[src/rtl/vector_mem_seq_pkg.sv]
// Shared types for the vector load/store sequencer.
// FSM state encoding and vector element slice helper.
package vms_pkg;

   localparam int ST_W = 2;

   typedef enum logic [ST_W-1:0] {
      IDLE  = 2'd0,
      ISSUE = 2'd1,
      DRAIN = 2'd2,
      DONE  = 2'd3
   } state_e;

   function automatic int unsigned elem_lo(
      input int unsigned k,
      input int unsigned dw
   );
      return k * dw;
   endfunction

endpackage

[src/rtl/vector_mem_seq_if.sv]
// Single-port memory bus between the sequencer (master)
// and the memory (slave).
interface vector_mem_seq_if #(
   parameter int AW = 16,
   parameter int DW = 16
);
   logic [AW-1:0] Addr;
   logic          RD;
   logic          WR;
   logic [DW-1:0] dataOut;
   logic [DW-1:0] DataIn;

   modport master (
      output Addr, RD, WR, dataOut,
      input  DataIn
   );

   modport slave (
      input  Addr, RD, WR, dataOut,
      output DataIn
   );
endinterface

[src/rtl/vector_mem_seq_addr_gen.sv]
// Element address accumulator with carry-out wrap pulse.
// VMS_STRIDE_EN selects programmable stride, else unit step.
module vms_addr_gen #(
   parameter int AW = 16
) (
   input  logic          Clk1,
   input  logic          Reset,
   input  logic          load,
   input  logic [AW-1:0] base,
   input  logic          step,
   input  logic [AW-1:0] stride,
   output logic [AW-1:0] addr,
   output logic          wrap
);

   logic [AW-1:0] addr_q, addr_d;
   logic [AW-1:0] inc;
   logic [AW:0]   sum;

`ifdef VMS_STRIDE_EN
   assign inc = stride;
`else
   // unit-stride build: stride is read but masked off
   assign inc = AW'(1) | (stride & {AW{1'b0}});
`endif

   assign sum  = {1'b0, addr_q} + {1'b0, inc};
   assign wrap = step & sum[AW];
   assign addr = addr_q;

   always_comb begin
      addr_d = addr_q;
      if (load)
         addr_d = base;
      else if (step)
         addr_d = sum[AW-1:0];
   end

   always_ff @(posedge Clk1) begin
      if (Reset)
         addr_q <= '0;
      else
         addr_q <= addr_d;
   end

endmodule

[src/rtl/vector_mem_seq.sv]
// Vector load/store sequencer: one vector per command over a
// single-port bus. Optional stride via VMS_STRIDE_EN.
module vector_mem_seq #(
   parameter int ELEMS = 16,
   parameter int DW    = 16,
   parameter int AW    = 16,
   parameter int LW    = $clog2(ELEMS + 1)
) (
   input  logic               Clk1,
   input  logic               Reset,
   input  logic               start,
   input  logic               is_store,
   input  logic [AW-1:0]      base_addr,
   input  logic [AW-1:0]      stride,
   input  logic [LW-1:0]      len,
   input  logic [ELEMS*DW-1:0] st_vec,
   vector_mem_seq_if.master   bus,
   output logic               busy,
   output logic               done,
   output logic [ELEMS*DW-1:0] ld_vec,
   output logic               V
);
   import vms_pkg::*;

   localparam int VW = ELEMS * DW;
   localparam int IW = $clog2(VW);

   state_e        state_q, state_d;
   logic          is_store_q, is_store_d;
   logic [LW-1:0] len_q, len_d;
   logic [AW-1:0] stride_q, stride_d;
   logic [VW-1:0] st_q, st_d;
   logic [LW-1:0] k_q, k_d;
   logic          cap_q, cap_d;
   logic [LW-1:0] cap_k_q, cap_k_d;
   logic [VW-1:0] ld_q, ld_d;
   logic          v_q, v_d;

   logic          ag_load, ag_step, ag_wrap;
   logic [AW-1:0] ag_addr;
   logic          rd, wr, last;
   logic [LW-1:0] len_c;
   logic [IW-1:0] wr_lo, cap_lo;

   vms_addr_gen #(.AW(AW)) u_addr_gen (
      .Clk1   (Clk1),
      .Reset  (Reset),
      .load   (ag_load),
      .base   (base_addr),
      .step   (ag_step),
      .stride (stride_q),
      .addr   (ag_addr),
      .wrap   (ag_wrap)
   );

   assign len_c  = (len > LW'(ELEMS)) ? LW'(ELEMS) : len;
   assign last   = (k_q == len_q - LW'(1));
   assign wr_lo  = IW'(elem_lo(32'(k_q), DW));
   assign cap_lo = IW'(elem_lo(32'(cap_k_q), DW));

   always_comb begin
      state_d    = state_q;
      is_store_d = is_store_q;
      len_d      = len_q;
      stride_d   = stride_q;
      st_d       = st_q;
      k_d        = k_q;
      ld_d       = ld_q;
      v_d        = v_q | ag_wrap;
      ag_load    = 1'b0;
      ag_step    = 1'b0;
      rd         = 1'b0;
      wr         = 1'b0;

      unique case (state_q)
         IDLE: begin
            if (start) begin
               is_store_d = is_store;
               len_d      = len_c;
               stride_d   = stride;
               st_d       = st_vec;
               k_d        = '0;
               ld_d       = '0;
               v_d        = 1'b0;
               ag_load    = 1'b1;
               state_d    = (len_c == '0) ? DONE : ISSUE;
            end
         end
         ISSUE: begin
            rd = ~is_store_q;
            wr = is_store_q;
            if (last) begin
               state_d = is_store_q ? DONE : DRAIN;
            end else begin
               k_d     = k_q + LW'(1);
               ag_step = 1'b1;
            end
         end
         DRAIN: state_d = DONE;
         DONE:  state_d = IDLE;
      endcase

      // read data returns one cycle after its strobe
      if (cap_q)
         ld_d[cap_lo +: DW] = bus.DataIn;
   end

   assign cap_d   = rd;
   assign cap_k_d = k_q;

   always_ff @(posedge Clk1) begin
      if (Reset) begin
         state_q    <= IDLE;
         is_store_q <= 1'b0;
         len_q      <= '0;
         stride_q   <= '0;
         st_q       <= '0;
         k_q        <= '0;
         cap_q      <= 1'b0;
         cap_k_q    <= '0;
         ld_q       <= '0;
         v_q        <= 1'b0;
      end else begin
         state_q    <= state_d;
         is_store_q <= is_store_d;
         len_q      <= len_d;
         stride_q   <= stride_d;
         st_q       <= st_d;
         k_q        <= k_d;
         cap_q      <= cap_d;
         cap_k_q    <= cap_k_d;
         ld_q       <= ld_d;
         v_q        <= v_d;
      end
   end

   assign bus.RD      = rd;
   assign bus.WR      = wr;
   assign bus.Addr    = (rd | wr) ? ag_addr : '0;
   assign bus.dataOut = wr ? st_q[wr_lo +: DW] : '0;

   assign busy   = (state_q != IDLE);
   assign done   = (state_q == DONE);
   assign ld_vec = ld_q;
   assign V      = v_q;

endmodule

[src/flat_wrapper.sv]
// flat-port wrapper written by rule: the top's interface ports become plain ports
module vector_mem_seq_flat import vms_pkg::*;
#(
   parameter int ELEMS = 16,
   parameter int DW    = 16,
   parameter int AW    = 16,
   parameter int LW    = $clog2(ELEMS + 1)
)
  (Clk1, Reset, start, is_store, base_addr, stride, len, st_vec, busy, done, ld_vec, V, bus_Addr, bus_RD, bus_WR, bus_dataOut, bus_DataIn);
  vector_mem_seq_if #(.AW(AW), .DW(DW)) bus_i ();
  input  logic Clk1;
  input  logic Reset;
  input  logic start;
  input  logic is_store;
  input  logic [AW-1:0] base_addr;
  input  logic [AW-1:0] stride;
  input  logic [LW-1:0] len;
  input  logic [ELEMS*DW-1:0] st_vec;
  output logic busy;
  output logic done;
  output logic [ELEMS*DW-1:0] ld_vec;
  output logic V;
  output wire logic [$bits(bus_i.Addr)-1:0] bus_Addr;
  output wire logic [$bits(bus_i.RD)-1:0] bus_RD;
  output wire logic [$bits(bus_i.WR)-1:0] bus_WR;
  output wire logic [$bits(bus_i.dataOut)-1:0] bus_dataOut;
  input wire logic [$bits(bus_i.DataIn)-1:0] bus_DataIn;
  assign bus_Addr = bus_i.Addr;
  assign bus_RD = bus_i.RD;
  assign bus_WR = bus_i.WR;
  assign bus_dataOut = bus_i.dataOut;
  assign bus_i.DataIn = bus_DataIn;
  vector_mem_seq #(.ELEMS(ELEMS), .DW(DW), .AW(AW), .LW(LW)) u_core (.Clk1(Clk1), .Reset(Reset), .start(start), .is_store(is_store), .base_addr(base_addr), .stride(stride), .len(len), .st_vec(st_vec), .bus(bus_i), .busy(busy), .done(done), .ld_vec(ld_vec), .V(V));
endmodule
[config.mk]
export PLATFORM = ihp-sg13g2
export DESIGN_NAME = vector_mem_seq_flat
export DESIGN_NICKNAME = d
export VERILOG_FILES = /design/src/rtl/vector_mem_seq_pkg.sv /design/src/rtl/vector_mem_seq_if.sv /design/src/rtl/vector_mem_seq_addr_gen.sv /design/src/rtl/vector_mem_seq.sv /design/src/flat_wrapper.sv
export SDC_FILE = /design/constraint.sdc
export NUM_CORES = 1
export LEC_CHECK = 0
export BUFFER_PORTS_ARGS = -buffer_cell sg13g2_buf_2
export CORE_ASPECT_RATIO = 1.25
export CORE_MARGIN = 25
export CORE_UTILIZATION = 40
export CTS_CLUSTER_SIZE = 5
export DETAILED_ROUTE_END_ITERATION = 16
export PLACE_DENSITY = 0.68
export SLEW_MARGIN = 15
export SYNTH_ARGS = -nofsm -noshare
export SYNTH_HDL_FRONTEND = slang
export SYNTH_HIERARCHICAL = 1
export SYNTH_SLANG_ARGS = --single-unit
[constraint.sdc]
create_clock -name Clk1 -period 2.4 [get_ports Clk1]
set_input_delay 0 -clock Clk1 [delete_from_list [all_inputs] [get_ports Clk1]]
set_output_delay 0 -clock Clk1 [all_outputs]
set_load 0.02 [all_outputs]
==> reports/qor.txt, run 1 <==
static leakage - 3.784 µW
# DRC - 0
Max Slew Vio Count - 0
VDD IR-drop max - 13850 µV
gate count of the mapped netlist - 2748
fin crit period - 2.197 ns
drt first pass iters - 5
vias per inst - 5.769
number of global-route vias before repair - 25590
tap cells - 0
max-fanout violation count - 1
final setup fails - 0
FF-to-FF path depth - 10
starting density of the core - 40.54%
Core ar. - 0.1201 mm²
WS Path Type - reg -> reg
crit path to - u_core/u_addr_gen/addr[10]$_SDFFE_PP0P_
post-route antenna net violation count - 0
CTS tree - done
reg2reg start - u_core/len_q[2]$_SDFFE_PP0P_
Worst R2R End - u_core/u_addr_gen/addr[10]$_SDFFE_PP0P_
PortBufs - 589
total CTS buffers - 127
critical path arrival - 2.42 ns
FMAX - 0.4551 GHz
clk slew on worst S/H paths - 0.02 ns
PwrDens - 400.1 mW/mm²
unrepaired setup endpoints after global routing - false
Cell Rows - 102
MaxCap Viol Count - 0
CTS sink count - 547
sequential cell area - 0.02680 mm²
chip height - 440.1 µm
clk_skew - 0.009974 ns
Congestion Overflow GR - 0
CTS root buf - buf_16
layout net count - 4696
clk buf depth - 3
worst-margin pin slew - 0.8879 ns
R2R Setup Slk - 0.20 ns
dpl hpwl - 112000 µm
placer congestion estimate - 0.6383
critical path startpoint category - flip-flop
Fill cells - 6118
WL/cell - 33.63 µm
period utilization - 91.56%
later-pin clock latency in the skew report - 0.35 ns
area of the multi-input gates - 0.01820 mm²
Die X - 362.1 µm
gr usage total - 11.68%
Crit. End Element - flip-flop
share of cells above drive strength 1 - 17.08%
IO Pins - 606
Warnings, synthesis - 5
vias - 25300
Die Area - 0.1593 mm²
Hold Path Class - in -> reg
Post-Synthesis Cell Area - 0.04869 mm²
Fin Setup TNS - 0 ns
largest net degree at the start of global routing - 17
syn_area_per_cell - 17.72 µm²
Rel. slew slack - 64.59%
area grow syn2layout - 39.65%
H-tree depth - 4
WP data required - 2.62 ns
critical-path maximum fanout - 7
Setup crit start - u_core/len_q[2]$_SDFFE_PP0P_
violated checks - fanout limit
initial antenna violation count - 4
Final Hold Violating Endpoints - 0
global-route wire length before repair - 210100 µm
Final Util - 56.61%
wirelength, routed - 147500 µm
outcome - finished, violations left
Starting DRT DRC Count - 1770
[final cells by class]
cell class,instances,area share (%)
Timing Repair Buffer,1264,19.19
Clock buffer,130,8.640
Inverter,19,0.1521
Sequential cell,547,39.41
Antenna cell,1,0.008005
Tie cell,547,5.838
Multi-Input combinational cell,1877,26.77
[critical path, cell delays in order (launching register included)]
cell      delay (ns)
dfrbpq_1        0.23
xor2_1          0.18
mux2_1          0.24
a221oi_1        0.22
nor2_2          0.08
inv_1           0.10
nand4_1         0.41
buf_1           0.22
nor3_1          0.18
xnor2_1         0.13
a21oi_1         0.08
[metal layers]
metal	global-route usage (%)	vias to the layer above	routed length, µm
Metal5	0	-	89
Metal3	19.83	846	70330
Metal1	-	12560	-
Metal4	0.5192	26	6691
Metal2	27.03	11870	70350
[through the flow]
step / hold slack [ns] / instances / instance area [µm²] / setup WS (ns) / total power [µW]
floorplan: 0.05272 / 3293 / 52650 / 0.5461 / 15130
CTS: 0.0004402 / 4384 / 67990 / 0.05922 / 27150
finish: 0.06204 / 4385 / 68000 / 0.2026 / 27210
global route: 0.02068 / 4384 / 67990 / 0.06124 / 27860
detailed placement: 0.1742 / 3951 / 57160 / 0.2655 / 15790
global placement: 0.1717 / 3951 / 57160 / 0.2733 / 15760
[sequential cells by signal (all words and copies together) (netlist names)]
name	count
u_core/cap_k_d	5
u_core/is_store_q	1
u_core/cap_q	1
u_core/u_addr_gen/addr	16
u_core/len_q	5
u_core/state_q	2
u_core/ld_vec	256
u_core/V	1
u_core/st_q	256
u_core/cap_k_q	4
[worst min-delay path by stage]
stage                 from                                      to  slack (ns)  cells after the start
2_1_floorplan        Reset  u_core/u_addr_gen/addr[0]$_SDFFE_PP0P_        0.05                      1
5_1_grt              Reset            u_core/st_q[48]$_SDFFE_PP0P_        0.02                      3
3_5_place_dp    st_vec[78]            u_core/st_q[78]$_SDFFE_PP0P_        0.17                      3
4_1_cts              Reset             u_core/st_q[0]$_SDFFE_PP0P_      0.0004                      3
6_report             Reset            u_core/st_q[48]$_SDFFE_PP0P_        0.06                      3
3_3_place_gp   st_vec[139]           u_core/st_q[139]$_SDFFE_PP0P_        0.17                      3
[placed cells by master (no fill, tap or decap), drive strengths merged]
cell,n
dfrbpq,547
a221oi,2
mux4,80
nor3,13
mux2,2
nand3,263
and3,1
a21oi,539
a21o,1
o21ai,21
nand4,8
and2,23
nor2b,43
or3,5
nand3b,7
tiehi,547
buf,1091
inv,19
xor2,3
nor4,12
nand2b,7
or2,10
nand2,794
antennanp,1
xnor2,16
dlygate4sd3,303
or4,3
a22oi,3
nor2,21
[timing repair]
item | 4_1_cts | 5_1_grt
hold buffers | 303 | 0
endpoints found under the setup margin | 0 | 12
setup buffers | 0 | 0
endpoints found under the hold margin | 355 | 0
gates resized for setup | 0 | 3
[where the power goes]
part	total, µW	switching (µW)	internal (µW)
Combinational	2940	1590	1350
Sequential	13200	195	13000
Clock	11100	3290	7800
Total	27200	5070	22100
(Power assumes the default switching activity.)
==> inputs of run 2 (changes only) <==
- PLACE_DENSITY: 0.68 -> 0.7
- clock period: 2.4 -> 1.9 ns (I/O delays scaled with it)
==> run 2 against run 1 <==
Compared with the run above:
- the run still ends with fanout limit unresolved
- wire length is 4.2% higher
- combinational power rose by 32%
- maximum frequency is 22% higher
- sequential power is 26% higher
- power rose by 27%
- largest cell class unchanged
==> reports/qor.txt, run 2 (synthesis gave the netlist of run 1 again) <==
FMAX - 0.5565 GHz
most common cell after layout, fill and taps aside - nand2_1
Hold Path Class - in -> reg
total CTS buffers - 127
dpl hpwl - 113100 µm
Starting DRT DRC Count - 2022
worst-margin pin slew - 0.4549 ns
final setup fails - 0
final worst slack - 0.1030 ns
drt first pass iters - 7
CTS tree - done
Layout Cells excl Fill - 4406
critical path startpoint category - flip-flop
MaxCap Viol Count - 0
starting density of the core - 40.54%
Hold EP - u_core/st_q[137]$_SDFFE_PP0P_
CTS root buf - buf_16
PortBufs - 589
share of cells above drive strength 1 - 18.43%
clk slew on worst S/H paths - 0.02 ns
gr usage total - 12.12%
violated checks - fanout limit
critical-path maximum fanout - 8
number of global-route vias before repair - 25880
placed instance area - 0.05756 mm²
max-fanout violation count - 1
ANT cells - 0
clk_skew - 0.01065 ns
CTS sink count - 547
WP data required - 2.12 ns
Placement Setup Slack - 0.01548 ns
Crit. End Element - flip-flop
vias per inst - 5.866
CP cell instances - nor3_2 > mux2_1 > a221oi_1 > buf_2 > nor2_2 > inv_1 > nand4_1 > buf_4 > buf_2 > nor4_2 > xnor2_1 > a21oi_1
Design Area, Final - 0.06853 mm²
Core ar. - 0.1201 mm²
wirelength, routed - 153600 µm
outcome - finished, violations left
layout net count - 4718
VDD IR-drop max - 17980 µV
hold wc startpoint - st_vec[137]
Congestion Overflow GR - 0
# DRC - 0
Placed Instances - 3971
Most common cell on crit path - buf_2
clk buf depth - 3
period utilization - 94.58%
Max Slew Vio Count - 0
later-pin clock latency in the skew report - 0.35 ns
WHS Path Cells - 4
Worst R2R End - u_core/u_addr_gen/addr[9]$_SDFFE_PP0P_
largest net degree at the start of global routing - 17
IO Pins - 606
FF-to-FF path depth - 12
initial antenna violation count - 2
R2R Setup Slk - 0.10 ns
area grow syn2layout - 40.73%
Rel. slew slack - 81.86%
sequential cell area - 0.02680 mm²
area of the multi-input gates - 0.01822 mm²
tap cells - 0
critical path arrival - 2.02 ns
PwrDens - 504.1 mW/mm²
H-tree depth - 4
chip height - 440.1 µm
Final Hold Violating Endpoints - 0
post-route antenna net violation count - 0
Final Util - 57.05%
reg2reg start - u_core/len_q[1]$_SDFFE_PP0P_
fin crit period - 1.797 ns
Die Area - 0.1593 mm²
Slowest-stage cell, CP - mux2_1
Cell Rows - 102
placer congestion estimate - 0.6485
WL/cell - 34.87 µm
commonest non-fill, non-tap cells in the layout - 793 x nand2_1, 638 x buf_2, 547 x tiehi
Die X - 362.1 µm
Fill cells - 6059
vias - 25840
WS Path Type - reg -> reg
global-route wire length before repair - 217200 µm
CP max stage delay - 0.21 ns
static leakage - 3.768 µW
## run 2: changes by cell type in the layout (fill, tap and decap cells not counted), moves of 3 or more
cell | before | now
buf_4 | 1 | 13
buf_8 | 2 | 15
buf_2 | 607 | 638
buf_1 | 352 | 319
dfrbpq_2 | 0 | 3
dfrbpq_1 | 547 | 544
## run 2: metrics by stage
stage	setup TNS, ns	total power (µW)	hold slack [ns]
CTS	0	34400	0.1305
global route	-0.008875	35350	0.1542
detailed placement	0	20030	0.1734
finish	0	34550	0.2127
floorplan	0	19110	0.05272
global placement	0	19990	0.1743
## run 2: where the power goes
group | total [µW] | switching (µW) | internal (µW)
Clock | 14000 | 4170 | 9850
Sequential | 16600 | 244 | 16400
Combinational | 3880 | 2080 | 1800
Total | 34500 | 6500 | 28000
## run 2: per-layer routing
metal | vias up | routed length [µm] | global-route usage [%]
Metal4 | 34 | 7850 | 0.6106
Metal3 | 1028 | 71790 | 20.28
Metal2 | 12180 | 73740 | 28.37
Metal1 | 12600 | - | -
Metal5 | - | 256 | 0
## run 2: final cells by class
cell class / count / area share (%)
tie: 547 / 5.793
multi-input combinational: 1877 / 26.59
timing repair buffer: 1286 / 19.78
clock buffer: 130 / 8.573
inverter: 19 / 0.1536
sequential: 547 / 39.11
## run 2: how the worst max path moves through the flow
stage | startpoint | end | slack [ns] | cells past startpoint
3_3_place_gp | u_core/len_q[2]$_SDFFE_PP0P_ | u_core/u_addr_gen/addr[11]$_SDFFE_PP0P_ | 0.08 | 11
2_1_floorplan | u_core/len_q[2]$_SDFFE_PP0P_ | u_core/u_addr_gen/addr[14]$_SDFFE_PP0P_ | 0.05 | 13
6_report | u_core/len_q[1]$_SDFFE_PP0P_ | u_core/u_addr_gen/addr[9]$_SDFFE_PP0P_ | 0.10 | 12
3_5_place_dp | u_core/len_q[2]$_SDFFE_PP0P_ | u_core/u_addr_gen/addr[9]$_SDFFE_PP0P_ | 0.02 | 11
4_1_cts | u_core/cap_k_d[0]$_SDFFE_PP0P_ | bus_dataOut[4] | 0.001 | 7
5_1_grt | u_core/cap_k_d[0]$_SDFFE_PP0P_ | bus_dataOut[13] | -0.005 | 7
## run 2: what timing repair did
| action | CTS | global route |
|---|---|---|
| pin swaps | 0 | 6 |
| gates resized for setup | 13 | 21 |
| hold buffers | 302 | 0 |
| setup endpoints to repair | 13 | 25 |
| setup buffers | 0 | 3 |
| hold endpoints to repair | 361 | 0 |
## run 2: worst max-delay path, delay by kind of cell, from the launching register on
family                 cells  cell delay [ns]
flip-flops                 1             0.20
XOR/XNOR                   1             0.13
multiplexers               1             0.21
AND/OR/NAND/NOR            4             0.47
AO/OA/AOI/OAI              2             0.23
buffers and inverters      4             0.44
